## config.mk

```make
export PLATFORM = asap7
export DESIGN_NAME = param_not_pipe
export DESIGN_NICKNAME = d
export VERILOG_FILES = /design/src/rtl/param_not_pipe.sv
export SDC_FILE = /design/constraint.sdc
export NUM_CORES = 1
export LEC_CHECK = 0
export BUFFER_PORTS_ARGS = -buffer_cell BUFx2_ASAP7_75t_R
export CORE_AREA = 1 1 10 8
export CORNER = WC
export CTS_CLUSTER_DIAMETER = 20
export CTS_CLUSTER_SIZE = 30
export DETAILED_ROUTE_END_ITERATION = 12
export DIE_AREA = 0 0 11 9
export PLACE_DENSITY = 0.72
export SLEW_MARGIN = 30
export SYNTH_ARGS = -nofsm -noshare
export SYNTH_HDL_FRONTEND = slang
export SYNTH_SLANG_ARGS = --single-unit
```

## constraint.sdc

```tcl
# times in ps, capacitances in fF
create_clock -name clk -period 1130 [get_ports clk]
set_input_delay 226 -clock clk [delete_from_list [all_inputs] [get_ports clk]]
set_output_delay 226 -clock clk [all_outputs]
set_load 2 [all_outputs]
```

## src/rtl/param_not_pipe.sv

```systemverilog
// param_not_pipe: elastic STAGES-deep pipeline that passes, inverts or mask-inverts each word.
// Sticky error on illegal mode, wrapping delivered-transaction counter.
`default_nettype none
`timescale 1ns/1ps

module param_not_pipe #(
  parameter int WIDTH  = 8,
  parameter int STAGES = 2,
  parameter int CNT_W  = 16
) (
  input  logic             clk,
  input  logic             rst_n,
  input  logic             in_valid,
  output logic             in_ready,
  input  logic [WIDTH-1:0] in_data,
  input  logic [1:0]       in_mode,
  input  logic [WIDTH-1:0] in_mask,
  output logic             out_valid,
  input  logic             out_ready,
  output logic [WIDTH-1:0] out_data,
  output logic             err,
  output logic [CNT_W-1:0] txn_cnt
);

  logic [STAGES-1:0] valid_q, valid_d, adv;
  logic [WIDTH-1:0]  data_q [STAGES];
  logic [WIDTH-1:0]  data_d [STAGES];
  logic              run_q;
  logic              err_q, err_d;
  logic [CNT_W-1:0]  cnt_q, cnt_d;
  logic              accept;
  logic              deliver;
  logic [WIDTH-1:0]  result;
  logic              full_above;

  always_comb begin
    result = ~in_data;
    case (in_mode)
      2'b00:   result = in_data;
      2'b01:   result = ~in_data;
      2'b10:   result = in_data ^ in_mask;
      default: result = ~in_data;
    endcase
  end

  // A stage moves forward if any later stage is empty (the gap closes) or the
  // whole tail is full and the output is being consumed.
  always_comb begin
    adv        = '0;
    full_above = 1'b1;
    for (int k = STAGES - 1; k >= 0; k--) begin
      adv[k]     = valid_q[k] & (out_ready | ~full_above);
      full_above = full_above & valid_q[k];
    end
  end

  assign in_ready = run_q & (~valid_q[0] | adv[0]);
  assign accept   = in_valid & in_ready;
  assign deliver  = valid_q[STAGES-1] & out_ready;

  always_comb begin
    valid_d = valid_q;
    data_d  = data_q;
    if (accept) begin
      valid_d[0] = 1'b1;
      data_d[0]  = result;
    end else if (adv[0]) begin
      valid_d[0] = 1'b0;
    end
    for (int k = 1; k < STAGES; k++) begin
      if (adv[k-1]) begin
        valid_d[k] = 1'b1;
        data_d[k]  = data_q[k-1];
      end else if (adv[k]) begin
        valid_d[k] = 1'b0;
      end
    end
    err_d = err_q | (accept & (in_mode == 2'b11));
    cnt_d = deliver ? cnt_q + CNT_W'(1) : cnt_q;
  end

  // run_q keeps in_ready low until the first clock edge after reset release.
  always_ff @(posedge clk or negedge rst_n) begin
    if (!rst_n) begin
      valid_q <= '0;
      run_q   <= 1'b0;
      err_q   <= 1'b0;
      cnt_q   <= '0;
      for (int k = 0; k < STAGES; k++) data_q[k] <= '0;
    end else begin
      valid_q <= valid_d;
      run_q   <= 1'b1;
      err_q   <= err_d;
      cnt_q   <= cnt_d;
      for (int k = 0; k < STAGES; k++) data_q[k] <= data_d[k];
    end
  end

  assign out_valid = valid_q[STAGES-1];
  assign out_data  = data_q[STAGES-1];
  assign err       = err_q;
  assign txn_cnt   = cnt_q;

endmodule

`default_nettype wire

```

Word level (Yosys, flattened, before mapping)
Index checks and enable logic that the tools add are counted.
W data, S select, Z words.
Storage, ports and cells
  register bits: 36
  latch bits: 0
  bits in writable memories: 0
  ROM bits: 0
  bits of input ports: 22
  memories kept: 0
Operators by class
  add/subtract/negate cells: 1
  multipliers: 0
  div/mod/pow operators: 0
  $lt $le $gt $ge: 0
  eq/ne operators: 2
  shifts and indexed selects: 0
  muxes and demuxes: 5
  bitwise operators: 12
  reduce and logical (&&, ||, !) cells: 3
Operators with widths (number)
  $add A16 B1 Y16 const B: 1
  $pmux W8 S2: 1
  $not A8 Y8: 1
  $xor A8 B8 Y8: 1
  $and A1 B1 Y1: 5
  $eq A2 B2 Y1 const B: 2
  $mux W1: 4
  $reduce_bool A2 Y1: 2
  $or A1 B1 Y1: 3
  $logic_not A2 Y1: 1
  $not A1 Y1: 2

Longest topological paths before layout
Gate-level depths: netlist of run 1.
  depth after elaboration: 8
  mapped depth: 6

Worst setup path after synthesis of run 1
No wires, ideal clock.
  path kind: input to output
  start: input out_ready
  end: output in_ready
  arrival: 306.6 ps
  setup slack: 597.4 ps
  cell stages on the path: 2
  buffers on the path: 0
  path through: OR3x1 AND2x2
Between the ends
  longest elaborated chain between the ends: 4
RTL lines
  from (decl): line 19  | input logic out_ready,
  $or A1 B1 Y1: line 52  | adv[k] = valid_q[k] & (out_ready | ~full_above);
  $and A1 B1 Y1: line 52
  $or A1 B1 Y1: line 57  | assign in_ready = run_q & (~valid_q[0] | adv[0]);
  $and A1 B1 Y1: line 57
  to (decl): line 14  | output logic in_ready,
No other way between the ends.

Worst setup path after layout of run 1
Same ends and word-level chain as after synthesis.

==> results of run 1 <==
## cell usage after synthesis, types with 6 or more instances
cell          n  share of area, %
DFFASRHQNx1  36                52
INVx1        29               4.8
NAND2x1      16               5.3
BUFx2        12               3.3
AO21x1       11               3.6
OAI21x1      11               4.9
OA21x2        9               3.5
XNOR2x2       8               4.9
XOR2x2        8               4.9
AND2x2        7               2.3
OR3x1         6               2.0
## routing by layer
layer,routed length [um],up-vias
M7,0,-
M1,-,657
M2,154,871
M6,0,0
M5,32,0
M4,26,40
M3,194,69
## state kept, by name, indices dropped and copies added, names as in the netlist
register  flops
out_data      8
txn_cnt      16
run_q         1
err           1
valid_q       2
data_q        8
## critical path, stage by stage
cell,delay [ps]
BUFx2,32
OR3x1,51
AND2x2,33
BUFx2,32
## metrics by stage
| step | utilization, % | setup slack, ps | std cells | cell area, um^2 | hold slack (ps) |
|---|---|---|---|---|---|
| 6_report | 54.46 | 529.8 | 304 | 32.95 | 82.67 |
| 5_1_grt | 54.46 | 526.0 | 304 | 32.95 | 85.31 |
| 4_1_cts | 54.46 | 529.7 | 304 | 32.95 | 83.86 |
| 3_5_place_dp | 52.89 | 529.9 | 296 | 32.00 | 85.03 |
| 3_3_place_gp | 52.87 | 530.9 | 296 | 31.99 | 84.47 |
| 2_1_floorplan | - | 597.4 | 210 | 27.98 | 82.41 |
## cell type report
type                       instances  area [um^2]  share of cell area [%]
clock buffer                       8       0.9477                   2.876
inverter                          29        1.268                   3.850
tap                               50        1.458                   4.425
sequential                        36        13.65                   41.42
timing repair buffer              49        3.587                   10.88
tie                               37        1.618                   4.912
multi-input combinational         95        10.42                   31.64
## where the power goes
group	internal, uW	total [uW]	switching, uW
combinational	18.0	34.1	15.9
sequential	37.2	44.3	6.94
clock	11.6	21.2	9.53
## cell families after synthesis
group	count (synthesis)	share of synthesized area, %
buffers and inverters	42	8.669
xor gates and xnor gates	19	11.71
and+or+nand+nor	45	15.79
AOI/OAI and AO/OA	31	11.98
other	1	0.1657
DFF	36	51.68
## worst max path at each step
| stage | from | to | slack (ps) |
|---|---|---|---|
| 6_report | out_ready | in_ready | 530 |
| 3_3_place_gp | out_ready | in_ready | 531 |
| 2_1_floorplan | out_ready | in_ready | 597 |
| 3_5_place_dp | out_ready | in_ready | 530 |
| 5_1_grt | out_ready | in_ready | 526 |
| 4_1_cts | out_ready | in_ready | 530 |
==> results.tsv, run 1 <==
stage	metric	value	unit
status	status	finished, final reports clean	
placed_design	hpwl	326.6	um
layout	area_growth	24.79	%
layout	fillers	363	
layout	final_cell_mix	53 x BUFx2, 37 x TIEHIx1, 36 x DFFASRHQNx1	
synthesis	syn_avg_cell_area	0.1517	um^2
min_path	hold_class	reg -> reg	
synthesis	post_synth_instance_area	26.40	um^2
sta	slew_violations	0	
detailed_routing	drt_iter0_drc	53	
global_route	busiest_layer	M3	
synthesis	async_reset_ff_share	100.0	%
worst_setup_path	r2r-start	txn_cnt[5]$_DFFE_PN0P_	
cts	htree_num_levels	2	
power_and_ir_drop	max-vdd-ir-drop	0.6417	mV
detailed_routing	vias	1637	
synthesis	synthDistinctLibCells	21	
global_route	grt_use_m2	10.98	%
detailed_routing	ant_nets	0	
sta	rsz0062_at_grt	false	
cts	cts_hold_buffers	0	
synthesis	synthCells	174	
sta	fmax	1.666	GHz
detailed_routing	drtPass1Iterations	4	
die	die_h	9	um
min_path	min_path_cells	1	
die	ios	49	
global_route	gr-usage-all-layers	5.648	%
synthesis	synth_ff_type	DFFASRHQNx1	
worst_setup_path	crit_path_end_kind	output port	
layout	antennaDiodeCount	0	
sta	finalHoldViolations	0	
global_route	grtUsagem3	11.32	%
worst_setup_path	worstSetupPathType	in -> out	
cts	cts_sinks	36	
cts	cts_resized	0	
synthesis	ys_seq_elements	36	
die	fp.coreArea	60.51	um^2
global_route	use_m4	2.177	%
global_route	overflow	0	
global_route	grt_pass1_vias	1651	
detailed_routing	drt_wl_total	408	um
min_path	hold_start	data_q[11]$_DFFE_PN0P_	
sta	fin_crit	600.2	ps
sta	relSlewSlack	35.14	%
sta	final-setup-viol-count	0	
cts	clkLatencyLatePin	77	ps
cts	cts_buffers	5	
sta	tightest_slew	207.6	ps
worst_setup_path	startpoint_type	input port	
cts	cts_root_buf	BUFx2	
detailed_routing	drc	0	
power_and_ir_drop	powerDensity	3021	nW/um^2
die	rows	25	
cts	cts_buffer_depth	2	
sta	period_share	53.12	%
layout	layout_commonest_cell	BUFx2	
power_and_ir_drop	finalPower	99.53	uW
global_route	grt_pass1_wl	714	um
job	maxCapViolCount	0	
die	start_util	43.64	%
cts	cts_tree	done	
worst_setup_path	cp_data_required_time	904	ps
layout	nNetsFinal	275	
detailed_routing	detail_route.wl_per_cell	1.342	um
synthesis	yosysWarnings	1	
cts	path_clk_slew	47	ps
cts	cts_setup_buffers	0	
worst_setup_path	crit_fanout	5	
placed_design	io_buffers	48	
worst_setup_path	rrSetupSlack	680	ps
layout	drive_gt1_share	37.01	%
global_route	grt_max_degree	37	
sta	fin_setup_tns	0	ps
placed_design	place.gp.congestion	0.5194	
power_and_ir_drop	leakage	0.2727	uW
die	die_w	11	um
min_path	worstHoldEndpoint	data_q[11]$_DFFE_PN0P_	
worst_setup_path	rr_endpoint	txn_cnt[15]$_DFFE_PN0P_	
worst_setup_path	worstPathArrival	374	ps
die	die_area	99.00	um^2
sta	clock_skew	9.070	ps
synthesis	yosysSeqAreaShare	51.68	%
worst_setup_path	reg2reg_depth	4	
detailed_routing	via_per_inst	5.385	
(Power assumes the default switching activity.)
==> inputs of run 2 (changes only) <==
PLACE_DENSITY = 0.75   (was 0.72)
clock period = 500 ps   (was 1130 ps; I/O delays follow)
==> results.tsv, run 2 (synthesis gave the netlist of run 1 again) <==
stage	metric	value	unit	change
sta	fmax	2.242	GHz	
die	start_util	43.64	%	unchanged
die	rows	25		unchanged
layout	multi_input_area	10.42	um^2	unchanged
layout	final-seq-area	13.65	um^2	unchanged
cts	cts_setup_buffers	0		unchanged
layout	final_cell_mix	52 x BUFx2, 37 x TIEHIx1, 36 x DFFASRHQNx1		
worst_setup_path	r2r-start	txn_cnt[5]$_DFFE_PN0P_		
sta	period_share	89.20	%	
sta	rsz0062_at_grt	false		
global_route	overflow	0		unchanged
global_route	gr-usage-all-layers	5.887	%	+0.24 points
power_and_ir_drop	max-vdd-ir-drop	1.688	mV	+160%
die	die_w	11	um	unchanged
detailed_routing	detail_route.wl_per_cell	1.412	um	+5.2%
cts	htree_num_levels	2		unchanged
cts	cts_resized	0		unchanged
cts	cts_buffers	5		unchanged
global_route	grt_pass1_vias	1739		+5.3%
worst_setup_path	rr_endpoint	txn_cnt[15]$_DFFE_PN0P_		
cts	cts_root_buf	BUFx2		
die	fp.coreArea	60.51	um^2	unchanged
detailed_routing	drt_iter0_drc	44		-17%
job	maxCapViolCount	0		unchanged
cts	cts_sinks	36		unchanged
detailed_routing	via_per_inst	5.546		+3.0%
die	ios	49		unchanged
detailed_routing	drt_wl_total	432	um	+5.9%
worst_setup_path	crit_fanout	10		+5
layout	largest_reg_flops	16		unchanged
die	die_area	99.00	um^2	unchanged
cts	path_clk_slew	53	ps	+6 ps
worst_setup_path	crit_path_end_kind	register		
layout	finalNonFillerCells	306		+0.66%
worst_setup_path	startpoint_type	register		
detailed_routing	drt-m2-wl	169	um	+9.7%
detailed_routing	ant_nets	0		unchanged
cts	cts_tree	done		
die	die_h	9	um	unchanged
layout	nNetsFinal	277		+0.73%
placed_design	placedCellCount	296		unchanged
detailed_routing	dr_wl_m4	37	um	+42%
min_path	hold_class	in -> async		
sta	clock_skew	7.215	ps	-1.855 ps
worst_setup_path	rrSetupSlack	54	ps	-626 ps
power_and_ir_drop	powerDensity	6798	nW/um^2	+130%
worst_setup_path	worstPathArrival	497	ps	+123 ps
sta	slew_violations	0		unchanged
layout	layout_commonest_cell	BUFx2		
sta	fin_setup_tns	0	ps	unchanged
global_route	grt_max_degree	37		unchanged
worst_setup_path	cp_data_required_time	551	ps	-353 ps
global_route	grt_pass1_wl	737	um	+3.2%
sta	final-setup-viol-count	0		unchanged
layout	fillers	352		-3.0%
placed_design	hpwl	340.6	um	+4.3%
detailed_routing	wl_m3	199	um	+2.6%
status	status	finished, final reports clean		
detailed_routing	drc	0		unchanged
sta	finalHoldViolations	0		unchanged
detailed_routing	drtPass1Iterations	2		-2
cts	cts_hold_buffers	0		unchanged
placed_design	place.gp.congestion	0.5369		+3.4%
detailed_routing	vias	1697		+3.7%
sta	relSlewSlack	50.05	%	+15 points
layout	drive_gt1_share	37.50	%	+0.49 points
sta	fin_crit	446.0	ps	
worst_setup_path	reg2reg_depth	4		unchanged
worst_setup_path	worstSetupPathType	reg -> reg		
cts	cts_buffer_depth	2		unchanged
sta	tightest_slew	159.9	ps	-47.70 ps
placed_design	io_buffers	48		unchanged
layout	area_growth	25.73	%	
layout	antennaDiodeCount	0		unchanged
cts	clkLatencyLatePin	78	ps	about the same
power_and_ir_drop	leakage	0.2791	uW	+2.3%
==> run 2: worst max-delay path by stage <==
stage | from | end | cells past startpoint | slack, ps
4_1_cts | txn_cnt[5]$_DFFE_PN0P_ | txn_cnt[15]$_DFFE_PN0P_ | 4 | 55
6_report | txn_cnt[5]$_DFFE_PN0P_ | txn_cnt[15]$_DFFE_PN0P_ | 4 | 54
3_3_place_gp | txn_cnt[5]$_DFFE_PN0P_ | txn_cnt[15]$_DFFE_PN0P_ | 4 | 64
2_1_floorplan | txn_cnt[5]$_DFFE_PN0P_ | txn_cnt[15]$_DFFE_PN0P_ | 5 | 84
3_5_place_dp | txn_cnt[5]$_DFFE_PN0P_ | txn_cnt[15]$_DFFE_PN0P_ | 4 | 60
5_1_grt | txn_cnt[5]$_DFFE_PN0P_ | txn_cnt[15]$_DFFE_PN0P_ | 4 | 46
==> run 2: routing by layer <==
metal  GRT usage (%)  up-vias  share of wire (%)
M7                 0        -                  0
M6                 0        0                  0
M5             2.646        0                6.0
M4             2.702       35                8.6
M3             11.48       81                 46
M2             12.11      922                 39
M1                 -      659                  -
==> run 2: final cells by class <==
cell class	count	area share, %
tap	50	4.392
multi-input combinational	95	31.40
timing repair buffer	51	11.55
clock buffer	8	2.855
sequential	36	41.11
inverter	29	3.821
tie	37	4.875
==> run 2: report_power, final <==
| part | total, uW | internal, uW | switching [uW] |
|---|---|---|---|
| combinational | 77.8 | 41.1 | 36.5 |
| sequential | 99.6 | 84.1 | 15.4 |
| clock | 48.3 | 26.3 | 22.0 |
| total | 226 | 152 | 73.9 |
==> run 2: critical path, stage by stage (launching register included) <==
cell         delay (ps)
DFFASRHQNx1         122
OR4x1                64
OR5x1               120
OR5x1                91
XNOR2x1              21
==> run 2: per-stage QoR <==
step / utilization (%) / instance area, um^2 / setup slack [ps] / total power, uW / hold WS (ps)
CTS: 54.48 / 32.97 / 54.94 / 227.1 / 35.08
finish: 54.87 / 33.20 / 54.01 / 225.7 / 34.90
detailed placement: 52.92 / 32.02 / 60.48 / 179.8 / 85.65
floorplan: - / 27.98 / 84.16 / 158.7 / 71.75
global placement: 52.89 / 32.00 / 63.81 / 178.8 / 84.63
global route: 54.87 / 33.20 / 45.75 / 235.1 / 33.89
==> inputs of run 3 (changes only) <==
clock period = 380 ps   (was 500 ps; I/O delays follow)
==> results.tsv, run 3 (synthesis gave the netlist of run 1 again) <==
stage	metric	value	unit	change
status	status	finished with violations		
status	failed_checks	setup timing		
placed_design	pre_cts_ws	-21.35	ps	-81.84 ps
sta	rsz0062_at_grt	true		
sta	fin_crit	405.0	ps	-40.95 ps
layout	antennaDiodeCount	0		unchanged
layout	drive_gt1_share	42.70	%	+5.2 points
detailed_routing	ant_nets	0		unchanged
die	die_area	99.00	um^2	unchanged
detailed_routing	drtPass1Iterations	2		unchanged
placed_design	place_area	33.08	um^2	+3.3%
layout	multi_input_area	10.42	um^2	unchanged
die	fp.coreArea	60.51	um^2	unchanged
global_route	gr-usage-all-layers	5.662	%	-0.22 points
detailed_routing	drt_iter0_drc	23		-48%
detailed_routing	drc	0		unchanged
detailed_routing	detail_route.wl_per_cell	1.340	um	-5.1%
worst_setup_path	cp_data_required_time	429	ps	-122 ps
die	start_util	43.64	%	unchanged
sta	relSlewSlack	48.61	%	-1.4 points
worst_setup_path	worstSetupPathType	reg -> reg		
detailed_routing	via_per_inst	5.478		-1.2%
layout	nNetsFinal	295		+6.5%
detailed_routing	wl_m3	200	um	+0.50%
layout	layout_commonest_cell	BUFx2		
global_route	overflow	0		unchanged
detailed_routing	vias	1775		+4.6%
job	maxCapViolCount	0		unchanged
cts	cts_buffers	5		unchanged
detailed_routing	drt_wl_total	434	um	+0.46%
sta	tightest_slew	164.4	ps	+4.586 ps
detailed_routing	dr_wl_m4	35	um	-5.4%
power_and_ir_drop	leakage	0.2999	uW	+7.4%
layout	fillers	351		-0.28%
worst_setup_path	startpoint_type	register		
sta	fin_setup_tns	-166.1	ps	-166.1 ps
min_path	hold_class	in -> async		
cts	cts_tree	done		
die	ios	49		unchanged
placed_design	place.gp.congestion	0.5173		-3.7%
power_and_ir_drop	max-vdd-ir-drop	2.210	mV	+31%
cts	cts_sinks	36		unchanged
power_and_ir_drop	powerDensity	8697	nW/um^2	+28%
placed_design	hpwl	338.2	um	-0.70%
worst_setup_path	crit_path_end_kind	register		
layout	final_cell_mix	62 x BUFx2, 37 x TIEHIx1, 36 x DFFASRHQNx1		
detailed_routing	drt-m2-wl	163	um	-3.6%
global_route	grt_max_degree	37		unchanged
sta	slew_violations	0		unchanged
sta	fmax	2.469	GHz	+10%
die	rows	25		unchanged
layout	finalInstanceArea	34.50	um^2	+3.9%
cts	cts_buffer_depth	2		unchanged
die	die_w	11	um	unchanged
layout	largest_reg_flops	16		unchanged
worst_setup_path	crit_fanout	8		-2
sta	clock_skew	6.233	ps	-0.9822 ps
sta	final-setup-viol-count	11		+11
global_route	grt_pass1_vias	1754		+0.86%
layout	area_growth	30.65	%	
cts	clkLatencyLatePin	75	ps	-3 ps
cts	htree_num_levels	2		unchanged
cts	cts_root_buf	BUFx2		
placed_design	io_buffers	48		unchanged
sta	period_share	106.6	%	+17 points
layout	final-seq-area	13.65	um^2	unchanged
cts	path_clk_slew	47	ps	-6 ps
die	die_h	9	um	unchanged
worst_setup_path	worstPathArrival	454	ps	-43 ps
sta	finalHoldViolations	0		unchanged
sta	postLayoutSetupSlackWorst	-25.03	ps	-79.05 ps
global_route	grt_pass1_wl	711	um	-3.5%
## run 3: cell types whose count changed in the layout (fill, tap and decap cells not counted), sizes merged
cell and delta:
BUF +18
## run 3: worst paths after layout
| check | startpoint | end | slack (ps) | cells after the start |
|---|---|---|---|---|
| hold / removal | rst_n | txn_cnt[14]$_DFFE_PN0P_ | 13 | 1 |
| hold reg to reg | data_q[11]$_DFFE_PN0P_ | data_q[11]$_DFFE_PN0P_ | 83 | 1 |
| min in group clk | in_data[5] | data_q[13]$_DFFE_PN0P_ | 52 | 4 |
| max in group asynchronous | rst_n | txn_cnt[6]$_DFFE_PN0P_ | 318 | 1 |
| setup / recovery | txn_cnt[2]$_DFFE_PN0P_ | txn_cnt[13]$_DFFE_PN0P_ | -25 | 4 |
| setup reg to reg | txn_cnt[2]$_DFFE_PN0P_ | txn_cnt[13]$_DFFE_PN0P_ | -25 | 4 |
## run 3: routing by layer
| metal | global-route usage, % | vias up | share of wire [%] |
|---|---|---|---|
| M5 | 3.086 | 0 | 8.1 |
| M1 | - | 697 | - |
| M2 | 11.24 | 945 | 38 |
| M7 | 0 | - | 0 |
| M3 | 11.06 | 93 | 46 |
| M4 | 2.540 | 40 | 8.1 |
| M6 | 0 | 0 | 0 |
## run 3: per-stage QoR
stage	utilization, %	hold slack (ps)	cells	power, uW
6_report	57.01	12.78	324	300.0
5_1_grt	57.01	15.25	324	312.4
4_1_cts	56.43	16.61	322	298.2
3_5_place_dp	54.67	85.02	310	246.4
3_3_place_gp	54.65	84.56	310	244.8
2_1_floorplan	-	47.75	210	208.7
## run 3: layout make-up
cell class	instances	area share [%]
sequential	36	39.56
multi-input combinational	95	30.22
inverter	29	3.804
tie	37	4.691
timing repair buffer	69	15.51
tap	50	4.227
clock buffer	8	1.986
## run 3: timing repair
item	in CTS	in global routing
pin swaps	4	6
resized for setup	6	10
endpoints found under the setup margin	11	16
endpoints found under the hold margin	0	0
setup buffers	4	2
hold buffers	0	0
## run 3: critical path, stage by stage (launching register included)
cell and delay (ps):
DFFASRHQNx1 103, OR4x1 61, OR5x1 106, OR3x1 61, XNOR2x2 46
## run 3: power by group
part | leakage [uW] | total [uW] | switching, uW | internal (uW)
sequential | 0.0900 | 124 | 13.0 | 111
clock | 0.00990 | 48.2 | 26.8 | 21.4
combinational | 0.200 | 128 | 59.9 | 67.9
total | 0.300 | 300 | 99.7 | 200
